==> src/rtl/sram_cmd_pkg.sv <==
// -----------------------------------------------------------------------------
// sram_cmd_pkg
// Shared types for the AVR-side SRAM command engine: the 3-bit opcode set,
// the access sequencer states and small opcode classification helpers.
// -----------------------------------------------------------------------------
package sram_cmd_pkg;

  typedef enum logic [2:0] {
    CMD_NOP       = 3'd0,
    CMD_SHIFT     = 3'd1,
    CMD_READ      = 3'd2,
    CMD_WRITE     = 3'd3,
    CMD_READ_INC  = 3'd4,
    CMD_WRITE_INC = 3'd5,
    CMD_SNES_ON   = 3'd6,
    CMD_SNES_OFF  = 3'd7
  } cmd_op_e;

  typedef enum logic [1:0] {
    ST_IDLE   = 2'd0,
    ST_SETUP  = 2'd1,
    ST_STROBE = 2'd2,
    ST_HOLD   = 2'd3
  } state_e;

  // Opcodes that run a timed bus cycle.
  function automatic logic op_is_access(input cmd_op_e op);
    return (op == CMD_READ) || (op == CMD_WRITE) ||
           (op == CMD_READ_INC) || (op == CMD_WRITE_INC);
  endfunction

  function automatic logic op_is_write(input cmd_op_e op);
    return (op == CMD_WRITE) || (op == CMD_WRITE_INC);
  endfunction

  function automatic logic op_is_inc(input cmd_op_e op);
    return (op == CMD_READ_INC) || (op == CMD_WRITE_INC);
  endfunction

endpackage

==> src/rtl/sram_addr_reg.sv <==
// -----------------------------------------------------------------------------
// sram_addr_reg
// SRAM address register. Loads serially (MSB first) from si_i and optionally
// post-increments by one, wrapping modulo 2^ADDR_WIDTH.
//
// Ports
//   clk_i       clock
//   rst_i       asynchronous active-high reset (address -> 0)
//   shift_en_i  shift si_i into the LSB
//   si_i        serial address bit
//   inc_en_i    add one to the address (ignored when INC_EN = 0)
//   addr_o      current address
//
// INC_EN = 0 leaves the incrementer out entirely.
// -----------------------------------------------------------------------------
module sram_addr_reg #(
  parameter int ADDR_WIDTH = 21,
  parameter bit INC_EN     = 1'b1
) (
  input  logic                  clk_i,
  input  logic                  rst_i,
  input  logic                  shift_en_i,
  input  logic                  si_i,
  input  logic                  inc_en_i,
  output logic [ADDR_WIDTH-1:0] addr_o
);

  logic [ADDR_WIDTH-1:0] addr_q;
  logic [ADDR_WIDTH-1:0] addr_d;
  logic [ADDR_WIDTH-1:0] addr_inc;

  generate
    if (INC_EN) begin : g_inc
      assign addr_inc = addr_q + ADDR_WIDTH'(1);
    end else begin : g_no_inc
      logic unused_inc_en;
      assign unused_inc_en = inc_en_i;
      assign addr_inc      = addr_q;
    end
  endgenerate

  always_comb begin
    addr_d = addr_q;
    if (shift_en_i) begin
      addr_d = {addr_q[ADDR_WIDTH-2:0], si_i};
    end else if (INC_EN && inc_en_i) begin
      addr_d = addr_inc;
    end
  end

  always_ff @(posedge clk_i or posedge rst_i) begin
    if (rst_i) begin
      addr_q <= '0;
    end else begin
      addr_q <= addr_d;
    end
  end

  assign addr_o = addr_q;

endmodule

==> src/rtl/sram_cmd_engine.sv <==
// -----------------------------------------------------------------------------
// sram_cmd_engine
// AVR-side SRAM access engine: decodes 3-bit opcodes, loads the SRAM address
// serially, runs timed read/write strobe sequences and holds the SNES/AVR
// bus-ownership flag.
//
// Ports
//   clk, reset               clock, asynchronous active-high reset
//   cmd, cmd_valid           opcode and strobe
//   cmd_ready                engine idle (registered)
//   cmd_err                  one-cycle pulse on an access rejected in SNES mode
//   si                       serial address bit, MSB first
//   avr_wdata                write data, captured on accept
//   avr_rdata, rdata_valid   read result and its update pulse
//   sram_addr                address register
//   sram_dout, sram_doe      data to SRAM and its drive enable
//   sram_din                 data from SRAM
//   sram_ce_n/oe_n/we_n      active-low strobes (all registered)
//   snes_mode                1 = SNES owns SRAM
//
// Build option: define SRAM_CMD_AUTOINC_EN to make READ_INC/WRITE_INC
// post-increment the address; otherwise they behave as READ/WRITE.
//
// state  | meaning
// IDLE   | ready for a command, bus released
// SETUP  | ce_n low, oe_n low (read) or doe high (write)
// STROBE | WAIT_CYCLES cycles of oe_n/we_n low, down-counter to zero
// HOLD   | strobe released, ce_n/data held one cycle, read result valid
// -----------------------------------------------------------------------------
module sram_cmd_engine
  import sram_cmd_pkg::*;
#(
  parameter int ADDR_WIDTH  = 21,
  parameter int DATA_WIDTH  = 8,
  parameter int WAIT_CYCLES = 2
) (
  input  logic                  clk,
  input  logic                  reset,
  input  logic [2:0]            cmd,
  input  logic                  cmd_valid,
  output logic                  cmd_ready,
  output logic                  cmd_err,
  input  logic                  si,
  input  logic [DATA_WIDTH-1:0] avr_wdata,
  output logic [DATA_WIDTH-1:0] avr_rdata,
  output logic                  rdata_valid,
  output logic [ADDR_WIDTH-1:0] sram_addr,
  output logic [DATA_WIDTH-1:0] sram_dout,
  output logic                  sram_doe,
  input  logic [DATA_WIDTH-1:0] sram_din,
  output logic                  sram_ce_n,
  output logic                  sram_oe_n,
  output logic                  sram_we_n,
  output logic                  snes_mode
);

  localparam int CW = (WAIT_CYCLES > 1) ? $clog2(WAIT_CYCLES) : 1;

`ifdef SRAM_CMD_AUTOINC_EN
  localparam bit INC_EN = 1'b1;
`else
  localparam bit INC_EN = 1'b0;
`endif

  state_e                state_q, state_d;
  logic [CW-1:0]         cnt_q, cnt_d;
  logic                  wr_q, wr_d;
  logic [DATA_WIDTH-1:0] wdata_q, wdata_d;
  logic [DATA_WIDTH-1:0] rdata_q, rdata_d;
  logic                  rvalid_q, rvalid_d;
  logic                  err_q, err_d;
  logic                  snes_q, snes_d;
  logic                  ready_q, ready_d;
  logic                  ce_n_q, ce_n_d;
  logic                  oe_n_q, oe_n_d;
  logic                  we_n_q, we_n_d;
  logic                  doe_q, doe_d;
`ifdef SRAM_CMD_AUTOINC_EN
  logic                  inc_q, inc_d;
`endif

  logic    accept;
  logic    shift_en;
  logic    inc_en;
  cmd_op_e op;

  assign op     = cmd_op_e'(cmd);
  assign accept = cmd_valid && ready_q;

  sram_addr_reg #(
    .ADDR_WIDTH (ADDR_WIDTH),
    .INC_EN     (INC_EN)
  ) u_addr_reg (
    .clk_i      (clk),
    .rst_i      (reset),
    .shift_en_i (shift_en),
    .si_i       (si),
    .inc_en_i   (inc_en),
    .addr_o     (sram_addr)
  );

  always_ff @(posedge clk or posedge reset) begin
    if (reset) begin
      state_q  <= ST_IDLE;
      cnt_q    <= '0;
      wr_q     <= 1'b0;
      wdata_q  <= '0;
      rdata_q  <= '0;
      rvalid_q <= 1'b0;
      err_q    <= 1'b0;
      snes_q   <= 1'b0;
      ready_q  <= 1'b1;
      ce_n_q   <= 1'b1;
      oe_n_q   <= 1'b1;
      we_n_q   <= 1'b1;
      doe_q    <= 1'b0;
    end else begin
      state_q  <= state_d;
      cnt_q    <= cnt_d;
      wr_q     <= wr_d;
      wdata_q  <= wdata_d;
      rdata_q  <= rdata_d;
      rvalid_q <= rvalid_d;
      err_q    <= err_d;
      snes_q   <= snes_d;
      ready_q  <= ready_d;
      ce_n_q   <= ce_n_d;
      oe_n_q   <= oe_n_d;
      we_n_q   <= we_n_d;
      doe_q    <= doe_d;
    end
  end

`ifdef SRAM_CMD_AUTOINC_EN
  always_ff @(posedge clk or posedge reset) begin
    if (reset) begin
      inc_q <= 1'b0;
    end else begin
      inc_q <= inc_d;
    end
  end
`endif

  always_comb begin
    state_d  = state_q;
    cnt_d    = cnt_q;
    wr_d     = wr_q;
    wdata_d  = wdata_q;
    rdata_d  = rdata_q;
    rvalid_d = 1'b0;
    err_d    = 1'b0;
    snes_d   = snes_q;
    shift_en = 1'b0;
    inc_en   = 1'b0;
`ifdef SRAM_CMD_AUTOINC_EN
    inc_d    = inc_q;
`endif

    case (state_q)
      ST_IDLE: begin
        if (accept) begin
          if (op == CMD_SHIFT) begin
            shift_en = 1'b1;
          end else if (op == CMD_SNES_ON) begin
            snes_d = 1'b1;
          end else if (op == CMD_SNES_OFF) begin
            snes_d = 1'b0;
          end else if (op_is_access(op)) begin
            // In SNES mode the access is swallowed: bus untouched, error pulse.
            if (snes_q) begin
              err_d = 1'b1;
            end else begin
              state_d = ST_SETUP;
              wr_d    = op_is_write(op);
              wdata_d = avr_wdata;
`ifdef SRAM_CMD_AUTOINC_EN
              inc_d   = op_is_inc(op);
`endif
            end
          end
        end
      end
      ST_SETUP: begin
        state_d = ST_STROBE;
        cnt_d   = CW'(WAIT_CYCLES - 1);
      end
      ST_STROBE: begin
        if (cnt_q == '0) begin
          state_d = ST_HOLD;
          // Last strobe cycle: data has settled for WAIT_CYCLES cycles.
          if (!wr_q) begin
            rdata_d  = sram_din;
            rvalid_d = 1'b1;
          end
        end else begin
          cnt_d = cnt_q - CW'(1);
        end
      end
      ST_HOLD: begin
        state_d = ST_IDLE;
`ifdef SRAM_CMD_AUTOINC_EN
        inc_en  = inc_q;
`endif
      end
      default: begin
        state_d = ST_IDLE;
      end
    endcase

    // Bus outputs are decoded from the next state and registered so that the
    // strobes are glitch-free and reset drops them asynchronously.
    ready_d = (state_d == ST_IDLE);
    ce_n_d  = (state_d == ST_IDLE);
    oe_n_d  = !(!wr_d && ((state_d == ST_SETUP) || (state_d == ST_STROBE)));
    we_n_d  = !(wr_d && (state_d == ST_STROBE));
    doe_d   = wr_d && (state_d != ST_IDLE);
  end

  assign cmd_ready   = ready_q;
  assign cmd_err     = err_q;
  assign avr_rdata   = rdata_q;
  assign rdata_valid = rvalid_q;
  assign sram_dout   = wdata_q;
  assign sram_doe    = doe_q;
  assign sram_ce_n   = ce_n_q;
  assign sram_oe_n   = oe_n_q;
  assign sram_we_n   = we_n_q;
  assign snes_mode   = snes_q;

endmodule
==> config.mk <==
export PLATFORM = asap7
export DESIGN_NAME = sram_cmd_engine
export DESIGN_NICKNAME = d
export VERILOG_FILES = /design/src/rtl/sram_cmd_pkg.sv /design/src/rtl/sram_addr_reg.sv /design/src/rtl/sram_cmd_engine.sv
export SDC_FILE = /design/constraint.sdc
export NUM_CORES = 1
export LEC_CHECK = 0
export BUFFER_PORTS_ARGS = -buffer_cell BUFx2_ASAP7_75t_R
export CAP_MARGIN = 10
export CORE_ASPECT_RATIO = 1.5
export CORE_MARGIN = 1
export CORE_UTILIZATION = 32
export CORNER = BC
export DETAILED_ROUTE_END_ITERATION = 10
export PLACE_DENSITY_LB_ADDON = 0.05
export SLEW_MARGIN = 20
export SYNTH_ARGS = -nofsm -noshare
export SYNTH_HDL_FRONTEND = slang
export SYNTH_SLANG_ARGS = --single-unit
==> constraint.sdc <==
# times in ps, capacitances in fF
create_clock -name clk -period 280 [get_ports clk]
set_input_delay 28 -clock clk [delete_from_list [all_inputs] [get_ports clk]]
set_output_delay 28 -clock clk [all_outputs]
set_load 0.5 [all_outputs]
Yosys cells after proc, flatten, opt, wreduce, memory -nomap -nowiden --
Index checks and enable logic that the tools add are counted.
Storage, ports and cells: logic and storage cells 84, latch bits 0, output and inout bits 45, input bits 23, register bits after elaboration 48, bits in read-only memories 0, memory bits (writable) 0, memories kept 0
Cells by class: reductions and logical operators 20, bitwise logic cells 6, equality and inequality tests 12, add/sub/neg operators 1, muxes and demuxes 32, shifts and indexed selects 0, div/mod/pow operators 0, order comparisons 0, $mul 0
Operator list (number):
- two-way mux 1 bit | 23
- two-way mux 2 bit | 7
- == test 3 bit (second input constant) | 4
- one-hot mux 2 bit (4 select lines) | 1
- AND reduction 7 bit | 1
- == test 2 bit (second input constant) | 3
- == test 3 x 2 -> 1 bit (second input constant) | 2
- inverter 1 bit | 6
- nonzero test 2 bit | 3
- logical OR 1 bit | 5
- == test 2 x 1 -> 1 bit (second input constant) | 2
- logical AND 1 bit | 4
- zero test 2 bit | 2
- AND reduction 4 bit | 1
- == test 3 x 1 -> 1 bit (second input constant) | 1
- zero test 1 bit | 3
- AND reduction 3 bit | 1
- one-hot mux 1 bit (2 select lines) | 1
- subtractor 1 bit (second input constant) | 1

Longest topological paths before layout --
Gate-level depths: netlist (run 1).
depth in word-level cells 14, depth in mapped cells 5, mapped depth without buffers 4

By module --
A second synthesis (run 1) with hierarchy kept.
Unflattened totals: cell total of the unflattened synthesis 212, area, all modules 31.449 µm²
Modules (own cells, without submodules):
- sram_cmd_engine | seq. area each 10.235 µm², area an instance 17.613 µm², times used 1, cells an instance 120
- sram_addr_reg | seq. area each 7.961 µm², area an instance 13.836 µm², times used 1, cells an instance 92

Worst setup path after synthesis (run 1) --
OpenSTA, ideal clock, no wires.
path type register -> register, from register state_q[1], to register u_addr_reg.addr_q[0], in the netlist u_addr_reg.addr_o[0], data arrival time 149.1 ps, path buffers 1, stages on the path, launching flop included 6, library setup time 14.7 ps, required time 265.3 ps, slack 116.2 ps, cells stage by stage DFFASRHQNx1 INVx1 OR3x2 NOR2x1 BUFx2 OA21x2
On the way: word-level cells in the longest chain between the ends 2
Ends and longest elaborated chain:
- start: declaration | line sram_cmd_engine.sv:65 | state_e state_q, state_d;
- start signal: assignment | line sram_cmd_engine.sv:118 | state_q <= state_d;
- zero test 2 bit | line sram_cmd_engine.sv:159 | case (state_q)
- two-way mux 1 bit | line sram_cmd_engine.sv:159
- end signal: assignment | line sram_addr_reg.sv:55 | addr_q <= addr_d;
- end: declaration | line sram_addr_reg.sv:28 | logic [ADDR_WIDTH-1:0] addr_q;
No other way between the ends. A chain may end at the register's enable or synchronous reset.

Worst setup path in the final report (run 1) --
from register state_q[1], to register wdata_q[1], in the netlist sram_dout[1]
On the way: word-level cells in the longest chain between the ends 2
Ends and longest elaborated chain:
- zero test 2 bit | line sram_cmd_engine.sv:159
- AND reduction 7 bit (no source line)
- end signal: assignment | line sram_cmd_engine.sv:121 | wdata_q <= wdata_d;
- end: declaration | line sram_cmd_engine.sv:68 | logic [DATA_WIDTH-1:0] wdata_q, wdata_d;
No other way between the ends.

==> results of run 1 <==
logic make-up (layout without fill, tap and decap cells):
| family | Yosys count | in the layout | synth area share (%) |
|---|---|---|---|
| AOI/OAI and AO/OA | 41 | 41 | 13.6 |
| xor gates and xnor gates | 2 | 2 | 1.09 |
| adders and majority gates | 1 | 1 | 0.425 |
| buffers and inverters | 62 | 142 | 10.1 |
| DFF | 48 | 48 | 58.9 |
| other | 1 | 48 | 0.142 |
| and+or+nand+nor | 54 | 54 | 15.7 |
cell type report:
type	instances	area (um^2)
Clock inverter	1	0.0729
Fill cell	555	53.3
Sequential cell	48	18.2
Tap cell	88	2.57
Clock buffer	7	0.860
Inverter	52	2.29
Multi-Input combinational cell	98	9.54
Tie cell	48	2.10
Timing Repair Buffer	82	6.07
flip-flops by register name, summed over array words and instances, names as in the netlist, 2 cells and up:
name               flops
u_addr_reg.addr_o     21
sram_dout              8
state_q                2
avr_rdata              8
Yosys cell counts:
library cell and count:
OR2x2 8, OR3x1 25, AND2x2 2, INVx2 1
MAJx2 1, OR3x2 1, BUFx3 1, OAI21x1 1
DFFASRHQNx1 48, AO21x1 2, AND3x1 1, NOR2x1 2
OR4x1 1, XNOR2x2 1, OR5x1 1, TIEHIx1 1
XNOR2x1 1, OA21x2 37, INVx1 51, BUFx2 8
NAND2x1 12, OAI22x1 1, BUFx6f 1, NOR3x1 1
routing by layer:
layer / GRT usage (%) / vias up
M7: 0 / -
M6: 0 / 0
M5: 3.26 / 0
M4: 2.22 / 49
M3: 11.6 / 127
M2: 11.5 / 1213
M1: - / 841
stage by stage:
step / instance area (um^2) / utilization (%) / hold slack [ps] / total power (uW)
finish: 41.7 / 43.9 / 7.47 / 1150
global route: 41.7 / 43.9 / 5.29 / 1210
CTS: 41.7 / 43.9 / 6.04 / 1170
detailed placement: 40.1 / 42.2 / 44.5 / 1010
global placement: 40.1 / 42.2 / 44.4 / 1010
floorplan: 32.9 / - / 29.8 / 838
how the worst max path moves through the flow:
stage | from | to | slack, ps | cells after the start
5_1_grt | state_q[1] | sram_dout[3] | 69 | 4
3_3_place_gp | state_q[1] | sram_oe_n | 81 | 5
2_1_floorplan | state_q[1] | u_addr_reg.addr_o[0] | 116 | 5
6_report | state_q[1] | sram_dout[1] | 75 | 4
3_5_place_dp | state_q[1] | sram_oe_n | 80 | 5
4_1_cts | state_q[1] | sram_dout[3] | 77 | 4
power breakdown:
group	total [uW]	internal, uW	leakage [uW]	switching (uW)
combinational	501	281	0.0124	219
clock	161	77.0	0.000734	84.2
sequential	492	436	0.00569	56.6
timing repair:
action                                 CTS  global route
gates resized for setup                  0             0
endpoints found under the hold margin    9             0
hold buffers                             9             0
critical path: stages, from the launching register on:
cell and delay [ps]:
DFFASRHQNx1 56, INVx1 15, OR5x1 75, NAND2x1 21, OA21x2 18
==> metrics.cfg, run 1 <==
[run_status]
outcome = finished clean

[clock_network]
cts_setup_buffers = 0
cts_tree = done
cts_made_buffers = 5
cts.sinks = 48
cts_root_buf = BUFx4
cts.clk_slew.worst_paths_ps = 19
clockBufferDepth = 2
htree_levels = 2
clk-insertion-delay-late_ps = 44

[cells_and_area]
drive_gt1_share_pct = 42.0
diodes = 0
layout_common_cells = BUFx2, INVx1, DFFASRHQNx1, TIEHIx1, OA21x2
instances_no_fill = 424
nets = 358
layout_commonest_cell = BUFx2
area_growth_syn_to_layout_pct = 35.0

[die]
die_h_um = 14.0
ios = 68
die_area_um2 = 141
coreArea_um2 = 94.9
row_count = 44
initial_core_util_pct = 32.5
die_x_um = 10.0

[worst_setup_path]
critPathMaxFanout = 19
reg2reg_slack_ps = 75
start_kind = register
endpoint_kind = register
cp_data_arrival_time_ps = 234
reg2reg_to = sram_dout[1]
rr_worst_depth = 4
r2r_start = state_q[1]
worstSetupPathType = reg -> reg
cp.required_ps = 310

[timing]
hold_viol = 0
period_share_pct = 73.1
min_period_ps = 205
setup_viol = 0
tns_ps = 0
tightest_slew_ps = 120
rsz0062_at_grt = no
skew_ps = 3.23
setup_ws_ps = 75.4
timing.fmax_mhz = 4890
slew_headroom_pct = 62.6
maxSlewViolCount = 0

[global_route]
overflow = 0
grt_usage_pct = 5.83
grt_pass1_vias = 2208
grt_max_degree = 25
grt_pass1_wl_um = 1020

[routing]
vias_per_cell = 5.26
wl_m3_um = 313
wire_per_inst_um = 1.49
wl_m4_um = 51
initialDrtViolationCount = 32
dr.pass1.iters = 2
wirelength_m2_um = 221
vias = 2230
top_layer_used = M5
antenna_left = 0
routed_wl_um = 633
drc_errors = 0

[min_path]
whs_endpoint = avr_rdata[6]
hold_path_depth = 3
hold_class = in -> reg
hp-start = sram_din[6]

[placed_design]
hpwl_um = 476
dp.cells = 407
routabilityCongestion = 0.504
port_buffers = 67
post-place-ws_ps = 79.5

[synthesis]
synth_area_leaders = DFFASRHQNx1, OA21x2, INVx1, OR3x1, NAND2x1
synth.distinct_cells = 24
synth-seq-cells = 48
yosysTopAreaCell = DFFASRHQNx1
netlist_instances = 209
synth_top_area_share_pct = 58.9
yosysWarnings = 1
syn_area_um2 = 30.9
synth_seq_area_share_pct = 58.9
avgSynthCellArea_um2 = 0.148

[pwr]
p_leak_uw = 0.0188
power.density_nw_per_um2 = 27700
max-vdd-ir-drop_mv = 4.16

[flow_run]
cap_viol_max_count = 0

Power figures use the tool's default switching activity.
==> run 2: changes to the inputs <==
==> constraint.sdc (replaced) <==
# times in ps, capacitances in fF
create_clock -name clk -period 179 [get_ports clk]
set_input_delay 17.9 -clock clk [delete_from_list [all_inputs] [get_ports clk]]
set_output_delay 17.9 -clock clk [all_outputs]
set_load 0.5 [all_outputs]
==> run 2 against run 1 <==
Compared with the run above:
- clock power rose by 50%
- non-clock buffer count rose by 23
- global-route usage fell by 0.074 points
- worst hold slack got worse by 5.7 ps
- register-to-register slack got worse by 64 ps
- critical endpoint is now u_addr_reg.addr_o[15]
- largest cell class unchanged
==> metrics.cfg, run 2 (same netlist as run 1, synthesis figures left out) <==
[placed_design]
post-place-ws_ps = 15.1  ; was 79.5 ps
routabilityCongestion = 0.504  ; about the same
hpwl_um = 460  ; was 476 um
port_buffers = 67  ; unchanged

[timing]
tns_ps = 0  ; unchanged
period_share_pct = 93.8  ; was 73.1%
worst_hold_slack_ps = 1.78  ; was 7.47 ps
timing.fmax_mhz = 5960  ; was 4890 MHz
setup_ws_ps = 11.1  ; was 75.4 ps
skew_ps = 2.60  ; was 3.23 ps
tightest_slew_ps = 85.1  ; was 120 ps
hold_viol = 0  ; unchanged
rsz0062_at_grt = no  ; unchanged
maxSlewViolCount = 0  ; unchanged
slew_headroom_pct = 73.4  ; was 62.6%
min_period_ps = 168  ; was 205 ps
setup_viol = 0  ; unchanged

[worst_setup_path]
crit_family = simple AND/OR/NAND/NOR gates  ; unchanged
start_kind = register  ; unchanged
cp-startpoint = state_q[0]  ; was state_q[1]
r2r_start = state_q[0]  ; was state_q[1]
path_cells = NAND2x1 > OR3x2 > NOR2x1 > BUFx6f > OA21x2  ; was INVx1 > OR5x1 > NAND2x1 > OA21x2
endpoint_kind = register  ; unchanged
cp_slowest_cell = DFFASRHQNx1  ; was OR5x1
critPathMaxFanout = 16  ; was 19
cp.required_ps = 210  ; was 310 ps
cpPeakStageDelay_ps = 53  ; was 75 ps
cp_data_arrival_time_ps = 198  ; was 234 ps
worstSetupPathType = reg -> reg  ; unchanged
worst-path-buf-inv = 1  ; unchanged

[die]
initial_core_util_pct = 32.5  ; unchanged
coreArea_um2 = 94.9  ; unchanged
ios = 68  ; unchanged
die_x_um = 10.0  ; unchanged
row_count = 44  ; unchanged
die_area_um2 = 141  ; unchanged
die_h_um = 14.0  ; unchanged

[routing]
antenna_left = 0  ; unchanged
dr.pass1.iters = 2  ; unchanged
initialDrtViolationCount = 15  ; was 32
drc_errors = 0  ; unchanged
vias = 2259  ; was 2230
vias_per_cell = 5.07  ; was 5.26
wire_per_inst_um = 1.39  ; was 1.49 um
routed_wl_um = 618  ; was 633 um

[flow_run]
cap_viol_max_count = 0  ; unchanged

[pwr]
max-vdd-ir-drop_mv = 6.45  ; was 4.16 mV
power.density_nw_per_um2 = 41900  ; was 27700 nW/um^2
p_leak_uw = 0.0202  ; was 0.0188 uW

[clock_network]
cts.sinks = 48  ; unchanged
htree_levels = 2  ; unchanged
cts_tree = done  ; unchanged
cts_root_buf = BUFx4  ; unchanged
clockBufferDepth = 2  ; unchanged
postCtsHoldBufs = 29  ; was 9
cts_made_buffers = 5  ; unchanged
clk-insertion-delay-late_ps = 43  ; was 44 ps
ctsResizeCount = 0  ; unchanged
cts.clk_slew.worst_paths_ps = 19  ; about the same
cts_setup_buffers = 0  ; unchanged

[global_route]
grt_usage_pct = 5.76  ; was 5.83%
grt_pass1_wl_um = 1030  ; was 1020 um
grt_max_degree = 33  ; was 25
overflow = 0  ; unchanged
grt_pass1_vias = 2305  ; was 2208

[cells_and_area]
area_growth_syn_to_layout_pct = 40.9  ; was 35.0%
nets = 381  ; was 358
drive_gt1_share_pct = 45.5  ; was 42.0%
fillers = 558  ; was 555
largest_reg_flops = 21  ; unchanged
layout_common_cells = BUFx2, INVx1, DFFASRHQNx1, TIEHIx1, OA21x2  ; unchanged
layout_commonest_cell = BUFx2  ; unchanged
diodes = 0  ; unchanged

[run_status]
outcome = finished clean  ; unchanged

[min_path]
hp-start = si  ; was sram_din[6]
hold_class = in -> reg  ; unchanged

## run 2: changes by cell type in the layout (fill, tap and decap cells not counted), sizes merged
cell  previous run  this run
INV             53        52
BUF             89       112
## run 2: path summary, 6_finish.rpt
check	endpoint	slack [ps]	cells after the start
worst max register to register	u_addr_reg.addr_o[15]	11	5
min in group asynchronous	cnt_q	3	3
worst min-delay path	u_addr_reg.addr_o[0]	2	3
worst min register to register	sram_dout[7]	49	2
worst max-delay path	u_addr_reg.addr_o[15]	11	5
max in group asynchronous	u_addr_reg.addr_o[18]	119	4
## run 2: where the power goes
| group | internal, uW | switching (uW) | total [uW] | leakage [uW] |
|---|---|---|---|---|
| sequential | 682 | 77.3 | 759 | 0.00569 |
| combinational | 464 | 359 | 823 | 0.0139 |
| clock | 117 | 124 | 242 | 0.000685 |
## run 2: final cells by class
type	count	area [um^2]	share of cell area, %
clock buffers	7	0.860	1.98
inverters	52	2.29	5.26
multi-input cells	98	9.54	21.9
flip-flops and latches	48	18.2	41.8
well taps	88	2.57	5.90
tie cells	48	2.10	4.83
repair buffers	105	7.96	18.3
## run 2: tightest hold or removal path, delay by kind of cell
family                 cells  cell delay [ps]
AOI/OAI and AO/OA          1               12
and+or+nand+nor            1               18
buffers and inverters      1               11
## run 2: metrics by stage
| step | instances | total power (uW) | utilization (%) | instance area (um^2) |
|---|---|---|---|---|
| finish | 446 | 1820 | 45.8 | 43.5 |
| global route | 446 | 1900 | 45.8 | 43.5 |
| CTS | 446 | 1850 | 45.8 | 43.5 |
| global placement | 410 | 1590 | 42.7 | 40.5 |
| detailed placement | 410 | 1590 | 42.7 | 40.5 |
| floorplan | 256 | 1310 | - | 32.9 |
## run 2: metal layers
layer | global-route usage, % | routed length (um) | vias up | share of wire (%)
M3 | 11.9 | 312 | 108 | 50
M7 | 0 | 0 | - | 0
M1 | - | - | 886 | -
M6 | 0 | 0 | 0 | 0
M2 | 10.7 | 208 | 1217 | 34
M5 | 3.08 | 45 | 0 | 7.3
M4 | 2.54 | 51 | 48 | 8.3
==> run 3: changes to the inputs <==
--- a/config.mk
+++ b/config.mk
@@ -9,7 +9,7 @@
 export CAP_MARGIN = 10
 export CORE_ASPECT_RATIO = 1.5
 export CORE_MARGIN = 1
-export CORE_UTILIZATION = 32
+export CORE_UTILIZATION = 48
 export CORNER = BC
 export DETAILED_ROUTE_END_ITERATION = 10
 export PLACE_DENSITY_LB_ADDON = 0.05
==> run 3 against run 2 <==
Compared with the run above:
- core utilization rose by 23 points
- worst hold slack improved by 0.23 ps
- sequential power barely moved
- clock skew rose by 1.6 ps
- critical path type unchanged
- critical endpoint is now sram_dout[0]
- largest power group unchanged
==> metrics.cfg, run 3 (same netlist as run 1, synthesis figures left out) <==
[cells_and_area]
multiInputGateArea_um2 = 9.54  ; unchanged
nets = 384  ; was 381
fillers = 392  ; was 558
instances_no_fill = 434  ; was 446
drive_gt1_share_pct = 46.1  ; was 45.5%
layout_commonest_cell = BUFx2  ; unchanged
utilization_pct = 68.5  ; was 45.8%
regArea_um2 = 18.2  ; unchanged
layout_common_cells = BUFx2, INVx1, DFFASRHQNx1, TIEHIx1, OA21x2  ; unchanged
diodes = 0  ; unchanged
area_growth_syn_to_layout_pct = 39.8  ; was 40.9%
largest_reg_flops = 21  ; unchanged

[timing]
setup_ws_ps = 10.0  ; was 11.1 ps
skew_ps = 4.24  ; was 2.60 ps
tightest_slew_ps = 93.5  ; was 85.1 ps
timing.fmax_mhz = 5920  ; was 5960 MHz
slew_headroom_pct = 70.8  ; was 73.4%
maxSlewViolCount = 0  ; unchanged
setup_viol = 0  ; unchanged
rsz0062_at_grt = no  ; unchanged
hold_viol = 0  ; unchanged
period_share_pct = 94.4  ; was 93.8%
tns_ps = 0  ; unchanged
min_period_ps = 169  ; was 168 ps

[routing]
wire_per_inst_um = 1.33  ; was 1.39 um
antenna_left = 0  ; unchanged
wl_m3_um = 307  ; was 312 um
wl_m4_um = 39  ; was 51 um
wirelength_m2_um = 186  ; was 208 um
vias_per_cell = 5.26  ; was 5.07
initialDrtViolationCount = 40  ; was 15
routed_wl_um = 577  ; was 618 um
drc_errors = 0  ; unchanged
vias = 2285  ; was 2259
dr.pass1.iters = 3  ; was 2

[clock_network]
cts_tree = done  ; unchanged
cts_made_buffers = 5  ; unchanged
cts.sinks = 48  ; unchanged
clk-insertion-delay-late_ps = 41  ; was 43 ps
cts_root_buf = BUFx2  ; was BUFx4
ctsResizeCount = 0  ; unchanged
clockBufferDepth = 2  ; unchanged
cts.clk_slew.worst_paths_ps = 31  ; was 19 ps
htree_levels = 2  ; unchanged

[global_route]
grt_max_degree = 25  ; was 33
grt_usage_pct = 7.81  ; was 5.76%
overflow = 0  ; unchanged
grt_pass1_vias = 2380  ; was 2305
grt_pass1_wl_um = 996  ; was 1030 um

[placed_design]
hpwl_um = 439  ; was 460 um
post-place-ws_ps = 19.5  ; was 15.1 ps
port_buffers = 67  ; unchanged
routabilityCongestion = 0.501  ; was 0.504
dp.cells = 396  ; was 410

[die]
ios = 68  ; unchanged
row_count = 36  ; was 44
initial_core_util_pct = 49.0  ; was 32.5%
die_h_um = 11.8  ; was 14.0 um
die_x_um = 8.55  ; was 10.0 um
die_area_um2 = 101  ; was 141 um^2
coreArea_um2 = 63.0  ; was 94.9 um^2

[worst_setup_path]
path_common_cell = NAND2x1
reg2reg_slack_ps = 10  ; was 11 ps
worst-path-buf-inv = 1  ; unchanged
critPathMaxFanout = 21  ; was 16
path_cells = NAND2x1 > OR5x1 > BUFx6f > NAND2x1 > OA21x2  ; was NAND2x1 > OR3x2 > NOR2x1 > BUFx6f > OA21x2
rr_worst_depth = 5  ; unchanged
cp.required_ps = 207  ; was 210 ps
cp_num_cells = 5  ; unchanged
cpPeakStageDelay_ps = 55  ; was 53 ps
start_kind = register  ; unchanged
endpoint_kind = register  ; unchanged
crit_family = simple AND/OR/NAND/NOR gates  ; unchanged
cp_data_arrival_time_ps = 197  ; was 198 ps
reg2reg_to = sram_dout[0]  ; was u_addr_reg.addr_o[15]
cp_slowest_cell = DFFASRHQNx1  ; unchanged
worstSetupPathType = reg -> reg  ; unchanged
r2r_start = state_q[0]  ; unchanged

[min_path]
hold_class = in -> async  ; was in -> reg

[flow_run]
cap_viol_max_count = 0  ; unchanged

[run_status]
outcome = finished clean  ; unchanged

[pwr]
max-vdd-ir-drop_mv = 6.83  ; was 6.45 mV
power.density_nw_per_um2 = 41600  ; was 41900 nW/um^2
p_leak_uw = 0.0203  ; was 0.0202 uW

## run 3: how the worst max path moves through the flow
stage / slack [ps] / to / startpoint
floorplan: 15 / u_addr_reg.addr_o[0] / state_q[1]
global placement: 22 / sram_dout[2] / state_q[0]
detailed placement: 20 / sram_dout[6] / state_q[0]
CTS: 13 / sram_dout[6] / state_q[0]
global route: 7 / sram_dout[1] / state_q[0]
finish: 10 / sram_dout[0] / state_q[0]
## run 3: layout make-up
cell class / count / area share (%)
flip-flops and latches: 48 / 42.1
multi-input cells: 98 / 22.1
repair buffers: 108 / 19.0
inverters: 52 / 5.30
well taps: 72 / 4.86
tie cells: 48 / 4.86
clock buffers: 7 / 1.55
clock inverters: 1 / 0.169
## run 3: worst reg2reg max path, stage by stage, from the launching register on
cell and delay (ps):
DFFASRHQNx1 55, NAND2x1 11, OR5x1 36, BUFx6f 21, NAND2x1 17, OA21x2 17
## run 3: report_power, final
group / switching, uW / internal [uW] / leakage [uW]
registers: 78.3 / 681 / 0.00569
clock network: 126 / 86.3 / 0.000538
logic: 357 / 467 / 0.0141
## run 3: timing repair
action,CTS,global route
endpoints found under the hold margin,25,2
setup buffers,0,0
hold buffers,28,2
## run 3: metrics by stage
| step | area, um^2 | total power (uW) | hold WS [ps] |
|---|---|---|---|
| 6_report | 43.2 | 1800 | 2.02 |
| 5_1_grt | 43.2 | 1870 | 2.39 |
| 4_1_cts | 43.0 | 1810 | 0.353 |
| 3_5_place_dp | 40.2 | 1590 | 34.5 |
| 3_3_place_gp | 40.2 | 1590 | 34.2 |
| 2_1_floorplan | 32.9 | 1310 | 19.7 |
## run 3: routing by layer
metal / track usage [%] / up-vias / share of wire [%]
M1: - / 894 / -
M2: 14.8 / 1233 / 32
M3: 16.8 / 110 / 53
M4: 2.61 / 48 / 6.8
M5: 4.13 / 0 / 7.6
M6: 0 / 0 / 0
M7: 0 / - / 0
